`config.mk`:
```
export PLATFORM = ihp-sg13g2
export DESIGN_NAME = m_scroll_ctrl
export DESIGN_NICKNAME = d
export VERILOG_FILES = /design/src/rtl/m_scroll_ctrl.sv
export SDC_FILE = /design/constraint.sdc
export NUM_CORES = 1
export LEC_CHECK = 0
export CORE_MARGIN = 20
export CORE_UTILIZATION = 45
export CTS_BUF_LIST = sg13g2_buf_8
export CTS_CLUSTER_SIZE = 6
export DETAILED_ROUTE_END_ITERATION = 10
export DONT_BUFFER_PORTS = 1
export SETUP_SLACK_MARGIN = 0.15
export SYNTH_ARGS = -nofsm -noshare
export SYNTH_HDL_FRONTEND = slang
export SYNTH_SLANG_ARGS = --single-unit
```
`constraint.sdc`:
```
create_clock -name clk -period 2.6 [get_ports clk]
set_clock_uncertainty 0.15 [all_clocks]
set_input_delay 0 -clock clk [delete_from_list [all_inputs] [get_ports clk]]
set_output_delay 0 -clock clk [all_outputs]
set_load 0.1 [all_outputs]
```
`src/rtl/m_scroll_ctrl.sv`:
```
// m_scroll_ctrl
//   Scrolls a 16-character message from an external ROM across a 4-digit
//   7-segment display. A 4-character window is loaded from the ROM, advanced
//   one character per scroll tick, and time-multiplexed onto a shared
//   active-low segment bus.
//
// Ports
//   clk      in   1   system clock, rising edge
//   rst_n    in   1   asynchronous active-low reset
//   tick     in   1   scroll enable pulse (1 cycle)
//   run      in   1   1 = scroll on tick, 0 = freeze window
//   sw       in   1   raw message-select switch (asynchronous)
//   rom_dat  in   8   ROM character, active-low segments {dp,g..a}
//   rom_adr  out  4   ROM address (character pointer)
//   rom_sw   out  1   ROM message select (synchronized sw, latched at restart)
//   disp     out  32  window; [31:24] leftmost digit 3 .. [7:0] rightmost digit 0
//   an       out  4   active-low one-hot digit enables; an[i] selects disp byte i
//   seg      out  8   active-low segment bus for the enabled digit
//   busy     out  1   high whenever the sequencer is not idling in RUN
module m_scroll_ctrl #(
  parameter logic [15:0] SCAN_DIV = 16'd50000
) (
  input  logic        clk,
  input  logic        rst_n,
  input  logic        tick,
  input  logic        run,
  input  logic        sw,
  input  logic [7:0]  rom_dat,
  output logic [3:0]  rom_adr,
  output logic        rom_sw,
  output logic [31:0] disp,
  output logic [3:0]  an,
  output logic [7:0]  seg,
  output logic        busy
);

  typedef enum logic [1:0] {
    FILL  = 2'd0,
    RUN   = 2'd1,
    SHIFT = 2'd2
  } state_t;

  state_t      state_q, state_d;
  logic [3:0]  ptr_q, ptr_d;
  logic [1:0]  fill_cnt_q, fill_cnt_d;
  logic [31:0] disp_q, disp_d;
  logic        rom_sw_q, rom_sw_d;
  logic        busy_q, busy_d;

  logic        sw_meta_q, sw_s_q;
  logic        restart;

  logic [15:0] cnt_q, cnt_d;
  logic [1:0]  idx_q, idx_d;
  logic [3:0]  an_q, an_d;
  logic [7:0]  seg_q, seg_d;

  // Two-flop synchronizer for the switch.
  always_ff @(posedge clk or negedge rst_n) begin
    if (!rst_n) begin
      sw_meta_q <= 1'b0;
      sw_s_q    <= 1'b0;
    end else begin
      sw_meta_q <= sw;
      sw_s_q    <= sw_meta_q;
    end
  end

  // A change of the selected message restarts the fill from character 0.
  assign restart = (sw_s_q != rom_sw_q);

  always_comb begin
    state_d    = state_q;
    ptr_d      = ptr_q;
    fill_cnt_d = fill_cnt_q;
    disp_d     = disp_q;
    rom_sw_d   = rom_sw_q;

    if (restart) begin
      rom_sw_d   = sw_s_q;
      ptr_d      = '0;
      disp_d     = '1;
      fill_cnt_d = '0;
      state_d    = FILL;
    end else begin
      case (state_q)
        FILL: begin
          disp_d     = {disp_q[23:0], rom_dat};
          ptr_d      = ptr_q + 4'd1;
          fill_cnt_d = fill_cnt_q + 2'd1;
          if (fill_cnt_q == 2'd3) begin
            state_d = RUN;
          end
        end
        RUN: begin
          // Ticks arriving in any other state or with run low are dropped.
          if (run && tick) begin
            state_d = SHIFT;
          end
        end
        SHIFT: begin
          disp_d  = {disp_q[23:0], rom_dat};
          ptr_d   = ptr_q + 4'd1;
          state_d = RUN;
        end
        default: begin
          state_d = FILL;
        end
      endcase
    end

    // Registered from the next state so busy falls in the first RUN cycle.
    busy_d = (state_d != RUN);
  end

  always_ff @(posedge clk or negedge rst_n) begin
    if (!rst_n) begin
      state_q    <= FILL;
      ptr_q      <= '0;
      fill_cnt_q <= '0;
      disp_q     <= '1;
      rom_sw_q   <= 1'b0;
      busy_q     <= 1'b1;
    end else begin
      state_q    <= state_d;
      ptr_q      <= ptr_d;
      fill_cnt_q <= fill_cnt_d;
      disp_q     <= disp_d;
      rom_sw_q   <= rom_sw_d;
      busy_q     <= busy_d;
    end
  end

  // Digit scan, free-running and independent of the sequencer.
  always_comb begin
    if (cnt_q == SCAN_DIV - 16'd1) begin
      cnt_d = '0;
      idx_d = idx_q + 2'd1;
    end else begin
      cnt_d = cnt_q + 16'd1;
      idx_d = idx_q;
    end

    an_d = ~(4'b0001 << idx_q);

    case (idx_q)
      2'd0:    seg_d = disp_q[7:0];
      2'd1:    seg_d = disp_q[15:8];
      2'd2:    seg_d = disp_q[23:16];
      default: seg_d = disp_q[31:24];
    endcase
  end

  always_ff @(posedge clk or negedge rst_n) begin
    if (!rst_n) begin
      cnt_q <= '0;
      idx_q <= '0;
      an_q  <= '1;
      seg_q <= '1;
    end else begin
      cnt_q <= cnt_d;
      idx_q <= idx_d;
      an_q  <= an_d;
      seg_q <= seg_d;
    end
  end

  assign rom_adr = ptr_q;
  assign rom_sw  = rom_sw_q;
  assign disp    = disp_q;
  assign an      = an_q;
  assign seg     = seg_q;
  assign busy    = busy_q;

endmodule

```
==> results.sh, run 1 <==
export IMPL_initial_core_util=0.474
export IMPL_hold_violations=0
export IMPL_crit_fanout=8
export IMPL_gp_congestion=0.518
export IMPL_hold_buffers=12
export IMPL_leakage_nw=400
export IMPL_fp_dieArea_mm2=0.0240
export IMPL_stdcell_count=374
export IMPL_status="complete, but fails checks"
export IMPL_syn_to_final_growth_pct=12.6
export IMPL_seqPwrFrac=0.594
export IMPL_synth_comb_area_leader="simple AND/OR/NAND/NOR gates"
export IMPL_end_kind="flop"
export IMPL_required_ns=2.55
export IMPL_synth_area_mm2=0.00594
export IMPL_tns_ns=0
export IMPL_netlist_instances=323
export IMPL_worstPathArrival_ns=1.52
export IMPL_antenna_found_initial=0
export IMPL_track_usage=0.0556
export IMPL_die_height_um=155
export IMPL_diodes=0
export IMPL_postSynthAreaPerCell_um2=18.4
export IMPL_dp_hpwl_um=6650
export IMPL_syn_num_nets=336
export IMPL_worst_setup_path_type="flop to flop"
export IMPL_min_period_ns=1.57
export IMPL_combPwrFrac=0.145
export IMPL_synthSimpleGateAreaFrac=0.160
export IMPL_p_int_w=0.00222
export IMPL_grt_first_pass_wirelength_um=14700
export IMPL_fp_dieW_um=155
export IMPL_yosysSeqAreaShare=0.611
export IMPL_cts_sinks=74
export IMPL_wirelength_um=9670
export IMPL_clk_pin_slew_ns=0.03
export IMPL_drv_fanout=1
export IMPL_final_max_slew_viol_count=0
export IMPL_p_sw_frac=0.249
export IMPL_synth_xor_area_frac=0.0513
export IMPL_fin_nets=383
export IMPL_drc=0
export IMPL_design_core_area_mm2=0.0125
export IMPL_cts_made_buffers=17
export IMPL_clk_latency_ns=0.22
export IMPL_synth_compound_area_frac=0.0587
export IMPL_cts_tree="done"
export IMPL_total_power_w=0.00296
export IMPL_setup_viol=0
export IMPL_muxShareOfSynthArea=0.0544
export IMPL_worstMarginPinSlew_ns=0.477
export IMPL_powerDensity_mw_per_mm2=444
export IMPL_rows=29
export IMPL_rsz0062_at_grt="no"
export IMPL_fin_crit_sh=0.603
export IMPL_cts_root_buffer="buf_8"
export IMPL_drtIter0Drc=91
export IMPL_placedCellCount=326
export IMPL_post_cts_repair_setup_buffers=0
export IMPL_fmax_mhz=638
export IMPL_layout_common_cells="dfrbpq_1, nand2_1, inv_1"
export IMPL_hold_path_class="input port to flop"
export IMPL_ioPinCount=63
export IMPL_tap_cells=0
export IMPL_io_buffers=0
export IMPL_h_tree_depth=4
export IMPL_drv_cap=0
export IMPL_first_pass_iters=4
export IMPL_worst_setup_path_start_kind="flop"
export IMPL_routed_via_density=6.05
export IMPL_via_count=2263
export IMPL_drive_gt1_frac=0.0508
export IMPL_overflow=0
export IMPL_timing_hold_ws_ns=0.0199
export IMPL_ant_nets=0
export IMPL_vdd_drop_max_v=0.00454
export IMPL_cts_resized=0
export IMPL_final_common_cell="dfrbpq_1"
export IMPL_p_switching_w=0.000739
export IMPL_ys_ff_latch=74
export IMPL_cts_max_path_buffers=2
export IMPL_grt_max_degree=75
export IMPL_placed_area_mm2=0.00596
export IMPL_grt_pass1_vias=2299
export IMPL_num_fill_cells=681
export IMPL_final_area_mm2=0.00668
export IMPL_slew_headroom=0.810
export IMPL_synth_cell_types=22
export IMPL_yosys_warnings=1
export IMPL_power_frac_clock=0.261
export IMPL_violations="max-fanout violations"
export IMPL_wire_per_inst_um=25.8
## kinds of logic after synthesis
kind of cell / Yosys count
xor gates and xnor gates: 21
buffers and inverters: 65
and+or+nand+nor: 117
AOI/OAI and AO/OA: 37
muxes: 9
DFF: 74
## metrics by stage
step | setup WS, ns | utilization
2_1_floorplan | 1.33 | -
3_3_place_gp | 1.06 | 0.476
4_1_cts | 0.394 | 0.526
5_1_grt | 0.922 | 0.534
6_report | 1.03 | 0.534
3_5_place_dp | 1.04 | 0.476
## final cells by class
type,instances,area (um2),area share
clock inverters,6,32.7,0.00489
flip-flops and latches,74,3630,0.542
repair buffers,44,428,0.0641
clock buffers,17,401,0.0600
inverters,49,267,0.0399
multi-input cells,184,1930,0.289
## flip-flops by register name, summed over array words and instances, names as in the netlist
name and flops:
cnt_q 16, disp 32, state_q 2, rom_adr 4, sw_s_q 1, busy 1, sw_meta_q 1, rom_sw 1
fill_cnt_q 2, an 4, idx_q 2, seg 8
## cell usage after synthesis
cell	n	area share
nor4_1	4	0.0073
nor4_2	2	0.0073
xnor2_1	13	0.032
mux4_1	8	0.051
and2_1	2	0.0031
nand3_1	7	0.011
buf_1	16	0.020
nand2b_1	1	0.0015
nor2b_1	3	0.0046
xor2_1	8	0.020
or2_1	2	0.0031
dfrbpq_1	74	0.61
nand2_1	56	0.068
mux2_1	1	0.0031
inv_1	49	0.045
nand4_1	4	0.0073
nor2_1	32	0.039
a21oi_1	32	0.049
a21o_1	2	0.0043
and4_1	2	0.0049
nor3_1	2	0.0031
a22oi_1	3	0.0055
## per-layer routing
metal	routed length, um	GRT usage	vias up
Metal2	4840	0.131	1030
Metal4	192	0	2
Metal3	4630	0.0955	33
Metal1	-	-	1198
Metal5	7	0	-
## power groups by stage
stage | registers (W) | clock network, W | logic [W]
after floorplan | 0.00176 | 0 | 0.000361
after global placement | 0.00177 | 0 | 0.000399
after detailed placement | 0.00178 | 0 | 0.000401
after CTS | 0.00177 | 0.000790 | 0.000428
after global routing | 0.00177 | 0.000837 | 0.000459
final | 0.00176 | 0.000774 | 0.000429
## path summary, 6_finish.rpt
path,from,endpoint,slack [ns],cells after the start
setup / recovery,rom_sw,disp[28],1.03,5
hold / removal,sw,sw_meta_q,0.02,1
setup reg to reg,rom_sw,disp[28],1.03,5
hold reg to reg,sw_meta_q,sw_s_q,0.05,0
max in group asynchronous,rst_n,sw_meta_q,1.50,4
min in group asynchronous,rst_n,seg[4],0.31,2
## worst max-delay path, stage by stage (launching register included)
cell and delay (ns):
dfrbpq_1 0.46, xor2_1 0.20, buf_1 0.19, buf_1 0.18
buf_1 0.19, a21oi_1 0.07
(Power assumes the default switching activity.)
==> inputs of run 2 (changes only) <==
Clock period 2.6 ns to 1.6 ns, I/O delays scaled along.
==> run 2 against run 1 <==
- the run ends with negative hold slack, max-fanout violations unresolved
- register-to-register slack worse by 0.70 ns
- combinational power is 77% higher
- utilization is 0.28 points lower
- sequential cell count stayed put
- sequential power is 58% higher
- critical endpoint is now cnt_q[15]
- largest cell class unchanged
==> results.sh, run 2 (synthesis results as in run 1) <==
export IMPL_status="complete, but fails checks"
export IMPL_violations="negative hold slack, max-fanout violations"
export IMPL_tap_cells=0
export IMPL_via_count=2161
export IMPL_drive_gt1_frac=0.0596
export IMPL_hold_violations=74
export IMPL_grt_pass1_vias=2303
export IMPL_diodes=0
export IMPL_fin_nets=378
export IMPL_final_common_cell="dfrbpq_1"
export IMPL_leakage_nw=402
export IMPL_fp_dieW_um=155
export IMPL_io_buffers=0
export IMPL_end_kind="flop"
export IMPL_fp_dieArea_mm2=0.0240
export IMPL_layout_common_cells="dfrbpq_1, nand2_1, inv_1"
export IMPL_largest_reg_flops=32
export IMPL_worstRegToRegCells=6
export IMPL_cts_made_buffers=17
export IMPL_cts_resized=0
export IMPL_design_core_area_mm2=0.0125
export IMPL_worstMarginPinSlew_ns=0.444
export IMPL_routed_via_density=5.86
export IMPL_tns_ns=0
export IMPL_metal3WireLength_um=4520
export IMPL_worstPathArrival_ns=1.23
export IMPL_worst_setup_path_type="flop to flop"
export IMPL_drv_cap=0
export IMPL_setup_viol=0
export IMPL_rsz0062_at_grt="no"
export IMPL_drtIter0Drc=126
export IMPL_ant_nets=0
export IMPL_fmax_mhz=787
export IMPL_rows=29
export IMPL_drv_fanout=1
export IMPL_wirelength_um=9480
export IMPL_wl_metal4_um=91
export IMPL_h_tree_depth=4
export IMPL_crit_fanout=6
export IMPL_final_max_slew_viol_count=0
export IMPL_reg2reg_from="cnt_q[0]"
export IMPL_syn_to_final_growth_pct=12.0
export IMPL_vdd_drop_max_v=0.00658
export IMPL_critPathLaunch="cnt_q[0]"
export IMPL_track_usage=0.0573
export IMPL_overflow=0
export IMPL_cts_root_buffer="buf_8"
export IMPL_clk_latency_ns=0.23
export IMPL_clk_pin_slew_ns=0.03
export IMPL_grt_max_degree=75
export IMPL_grt_first_pass_wirelength_um=15100
export IMPL_worstSetupEndpoint="cnt_q[15]"
export IMPL_gp_congestion=0.525
export IMPL_reg2reg_slack_ns=0.33
export IMPL_fin_crit_sh=0.794
export IMPL_powerDensity_mw_per_mm2=722
export IMPL_min_period_ns=1.27
export IMPL_cts_max_path_buffers=2
export IMPL_initial_core_util=0.474
export IMPL_worst_setup_path_start_kind="flop"
export IMPL_first_pass_iters=4
export IMPL_hold_path_class="input port to async pin"
export IMPL_wire_per_inst_um=25.7
export IMPL_ioPinCount=63
export IMPL_cts_tree="done"
export IMPL_dp_hpwl_um=6900
export IMPL_die_height_um=155
export IMPL_hold_buffers=11
export IMPL_cts_sinks=74
export IMPL_required_ns=1.56
export IMPL_antenna_found_initial=0
export IMPL_wl_metal2_um=4870
export IMPL_slew_headroom=0.823
export IMPL_worstReg2RegEnd="cnt_q[15]"
export IMPL_timing_hold_ws_ns=-0.278
export IMPL_drc=0
[run 2: changes by cell type in the layout (fill, tap and decap cells not counted), sizes merged]
cell         change
dlygate4sd3      -1
buf              -4
[run 2: how the worst min path moves through the flow]
| stage | from | endpoint | cells past startpoint |
|---|---|---|---|
| 2_1_floorplan | sw | sw_meta_q | 0 |
| 3_3_place_gp | sw | sw_meta_q | 0 |
| 3_5_place_dp | sw | sw_meta_q | 0 |
| 4_1_cts | rst_n | rom_adr[2] | 0 |
| 5_1_grt | rst_n | rom_adr[2] | 0 |
| 6_report | rst_n | rom_adr[2] | 0 |
[run 2: report_power, final]
group          internal [W]  switching (W)
sequential          0.00270      0.0000784
clock              0.000782       0.000477
combinational      0.000135       0.000624
total               0.00362        0.00118
[run 2: stage by stage]
| step | utilization | area, um2 | total power [W] | setup WS (ns) | std cells |
|---|---|---|---|---|---|
| 6_report | 0.531 | 6650 | 0.00480 | 0.329 | 369 |
| 5_1_grt | 0.531 | 6650 | 0.00495 | 0.245 | 369 |
| 4_1_cts | 0.529 | 6630 | 0.00483 | 0.211 | 367 |
| 3_5_place_dp | 0.480 | 6010 | 0.00355 | 0.230 | 333 |
| 3_3_place_gp | 0.480 | 6010 | 0.00354 | 0.253 | 333 |
| 2_1_floorplan | - | 5940 | 0.00344 | 0.332 | 323 |
[run 2: layout make-up]
| class | count | area (um2) |
|---|---|---|
| Clock buffer | 17 | 401 |
| Timing Repair Buffer | 39 | 394 |
| Clock inverter | 6 | 32.7 |
| Sequential cell | 74 | 3630 |
| Inverter | 49 | 267 |
| Fill cell | 689 | 5880 |
| Multi-Input combinational cell | 184 | 1930 |
[run 2: repair_timing]
action,in CTS,in global routing
setup buffers,0,2
hold endpoints to repair,86,74
endpoints found under the setup margin,0,4
[run 2: per-layer routing]
metal   up-vias  track usage  share of wire
Metal5        -            0              0
Metal3       12       0.0971           0.48
Metal1     1183            -              -
Metal4        0      0.00134         0.0096
Metal2      966        0.135           0.51
[run 2: worst max-delay path, cell delays in order, from the launching register on]
cell and delay (ns):
dfrbpq_1 0.23, nand4_1 0.14, buf_4 0.11, buf_1 0.07, nor4_2 0.19, a22oi_1 0.12, mux2_1 0.13
==> inputs of run 3 (changes only) <==
Clock period 1.6 ns to 1.3 ns, I/O delays scaled along.
==> run 3 against run 2 <==
- the run still ends with negative hold slack, max-fanout violations unresolved
- highest routed layer unchanged
- largest power group unchanged
- critical path depth decreased by 1
- utilization grew 2.2 points
- fmax rose by 11%
- critical endpoint unchanged
==> results.sh, run 3 (synthesis results as in run 1) <==
export IMPL_grt_pass1_vias=2401
export IMPL_first_pass_iters=4
export IMPL_tns_ns=0
export IMPL_crit_fanout=5
export IMPL_fp_dieArea_mm2=0.0240
export IMPL_worstSetupEndpoint="cnt_q[15]"
export IMPL_setup_viol=0
export IMPL_drive_gt1_frac=0.112
export IMPL_tap_cells=0
export IMPL_reg2reg_slack_ns=0.15
export IMPL_clk_latency_ns=0.22
export IMPL_reg2reg_from="cnt_q[0]"
export IMPL_cts_max_path_buffers=2
export IMPL_cts_made_buffers=17
export IMPL_slew_headroom=0.822
export IMPL_grt_max_degree=75
export IMPL_metal3WireLength_um=4540
export IMPL_fin_crit_sh=0.883
export IMPL_drv_cap=0
export IMPL_io_buffers=0
export IMPL_cp_cell_sequence="nand4_1 -> buf_2 -> nor4_2 -> a22oi_1 -> mux2_1"
export IMPL_worst_setup_path_type="flop to flop"
export IMPL_powerDensity_mw_per_mm2=866
export IMPL_critical_path_top_delay_family="simple AND/OR/NAND/NOR gates"
export IMPL_initial_core_util=0.474
export IMPL_antenna_found_initial=0
export IMPL_grt_first_pass_wirelength_um=15500
export IMPL_timing_hold_ws_ns=-0.271
export IMPL_crit_path_max_incr_delay_ns=0.19
export IMPL_diodes=0
export IMPL_cts_sinks=74
export IMPL_worstMarginPinSlew_ns=0.445
export IMPL_hold_violations=74
export IMPL_syn_to_final_growth_pct=16.7
export IMPL_wirelength_um=9980
export IMPL_layout_common_cells="dfrbpq_1, inv_1, nand2_1"
export IMPL_fin_nets=401
export IMPL_track_usage=0.0590
export IMPL_min_period_ns=1.15
export IMPL_num_fill_cells=660
export IMPL_worstPathArrival_ns=1.11
export IMPL_final_common_cell="dfrbpq_1"
export IMPL_worstReg2RegEnd="cnt_q[15]"
export IMPL_drc=0
export IMPL_ioPinCount=63
export IMPL_path_buf_inv=1
export IMPL_design_core_area_mm2=0.0125
export IMPL_gp_congestion=0.518
export IMPL_dp_hpwl_um=6950
export IMPL_hold_buffers=11
export IMPL_cts_tree="done"
export IMPL_leakage_nw=390
export IMPL_worst_setup_path_start_kind="flop"
export IMPL_vdd_drop_max_v=0.0125
export IMPL_ant_nets=0
export IMPL_fmax_mhz=871
export IMPL_hold_path_class="input port to async pin"
export IMPL_critPathLaunch="cnt_q[0]"
export IMPL_via_count=2287
export IMPL_required_ns=1.26
export IMPL_placedCellCount=341
export IMPL_cts_root_buffer="buf_8"
export IMPL_cp_slowest_cell="dfrbpq_2"
export IMPL_die_height_um=155
export IMPL_worst_path_stages=5
export IMPL_fp_dieW_um=155
export IMPL_rsz0062_at_grt="yes"
export IMPL_largest_reg_flops=32
export IMPL_worstRegToRegCells=5
export IMPL_stdcell_count=401
export IMPL_rows=29
export IMPL_routed_via_density=5.70
export IMPL_h_tree_depth=4
export IMPL_drv_fanout=1
export IMPL_final_max_slew_viol_count=0
export IMPL_violations="negative hold slack, max-fanout violations"
export IMPL_clk_pin_slew_ns=0.03
export IMPL_wl_metal2_um=5260
export IMPL_wire_per_inst_um=24.9
export IMPL_status="complete, but fails checks"
export IMPL_overflow=0
export IMPL_end_kind="flop"
export IMPL_wl_metal4_um=176
export IMPL_drtIter0Drc=123
-- run 3: cell count changes in the layout (fill, tap and decap cells not counted), moves of 2 or more --
cell,change
and4_1,-2
and4_2,+2
buf_1,+17
buf_2,+6
dfrbpq_1,-10
dfrbpq_2,+10
inv_1,+8
nand2_1,-2
nand2_2,+2
nor4_1,-2
nor4_2,+2
-- run 3: area by class of cell --
class	count	area [um2]	area share
Sequential cell	74	3640	0.526
Multi-Input combinational cell	184	1960	0.283
Timing Repair Buffer	62	572	0.0825
Clock buffer	17	401	0.0579
Inverter	49	269	0.0388
Clock inverter	15	81.6	0.0118
-- run 3: worst reg2reg max path, stage by stage (launching register included) --
cell and delay [ns]:
dfrbpq_2 0.19, nand4_1 0.14, buf_2 0.14, nor4_2 0.18
a22oi_1 0.12, mux2_1 0.12
-- run 3: worst min-delay path by stage --
stage	slack, ns	endpoint	start	cells after the start
2_1_floorplan	-0.12	sw_meta_q	sw	0
3_3_place_gp	-0.12	sw_meta_q	sw	0
3_5_place_dp	-0.12	sw_meta_q	sw	0
4_1_cts	-0.25	disp[4]	rst_n	0
5_1_grt	-0.27	rom_adr[3]	rst_n	0
6_report	-0.27	rom_adr[3]	rst_n	0
-- run 3: per-stage QoR --
stage / total power (W) / instance area [um2] / utilization / worst slack [ns] / hold slack, ns
2_1_floorplan: 0.00424 / 5970 / - / 0.0512 / -0.118
3_3_place_gp: 0.00437 / 6110 / 0.488 / 0.142 / -0.118
3_5_place_dp: 0.00439 / 6110 / 0.488 / 0.120 / -0.118
4_1_cts: 0.00603 / 6830 / 0.546 / 0.157 / -0.255
5_1_grt: 0.00620 / 6930 / 0.553 / 0.102 / -0.272
6_report: 0.00600 / 6930 / 0.553 / 0.152 / -0.271
-- run 3: metal layers --
metal   vias to the layer above  GRT usage  part of all wire
Metal4                        0          0             0.018
Metal2                     1021      0.150              0.53
Metal5                        -          0                 0
Metal3                       27     0.0928              0.45
Metal1                     1239          -                 -
-- run 3: timing repair --
item	CTS	global route
resized for setup	5	7
pin swaps	3	6
hold endpoints to repair	86	74
setup endpoints to repair	6	10
setup buffers	6	11
-- run 3: report_power, final --
| group | total (W) | internal [W] | switching [W] |
|---|---|---|---|
| Combinational | 0.000949 | 0.000175 | 0.000774 |
| Sequential | 0.00342 | 0.00333 | 0.0000967 |
| Clock | 0.00163 | 0.000985 | 0.000642 |
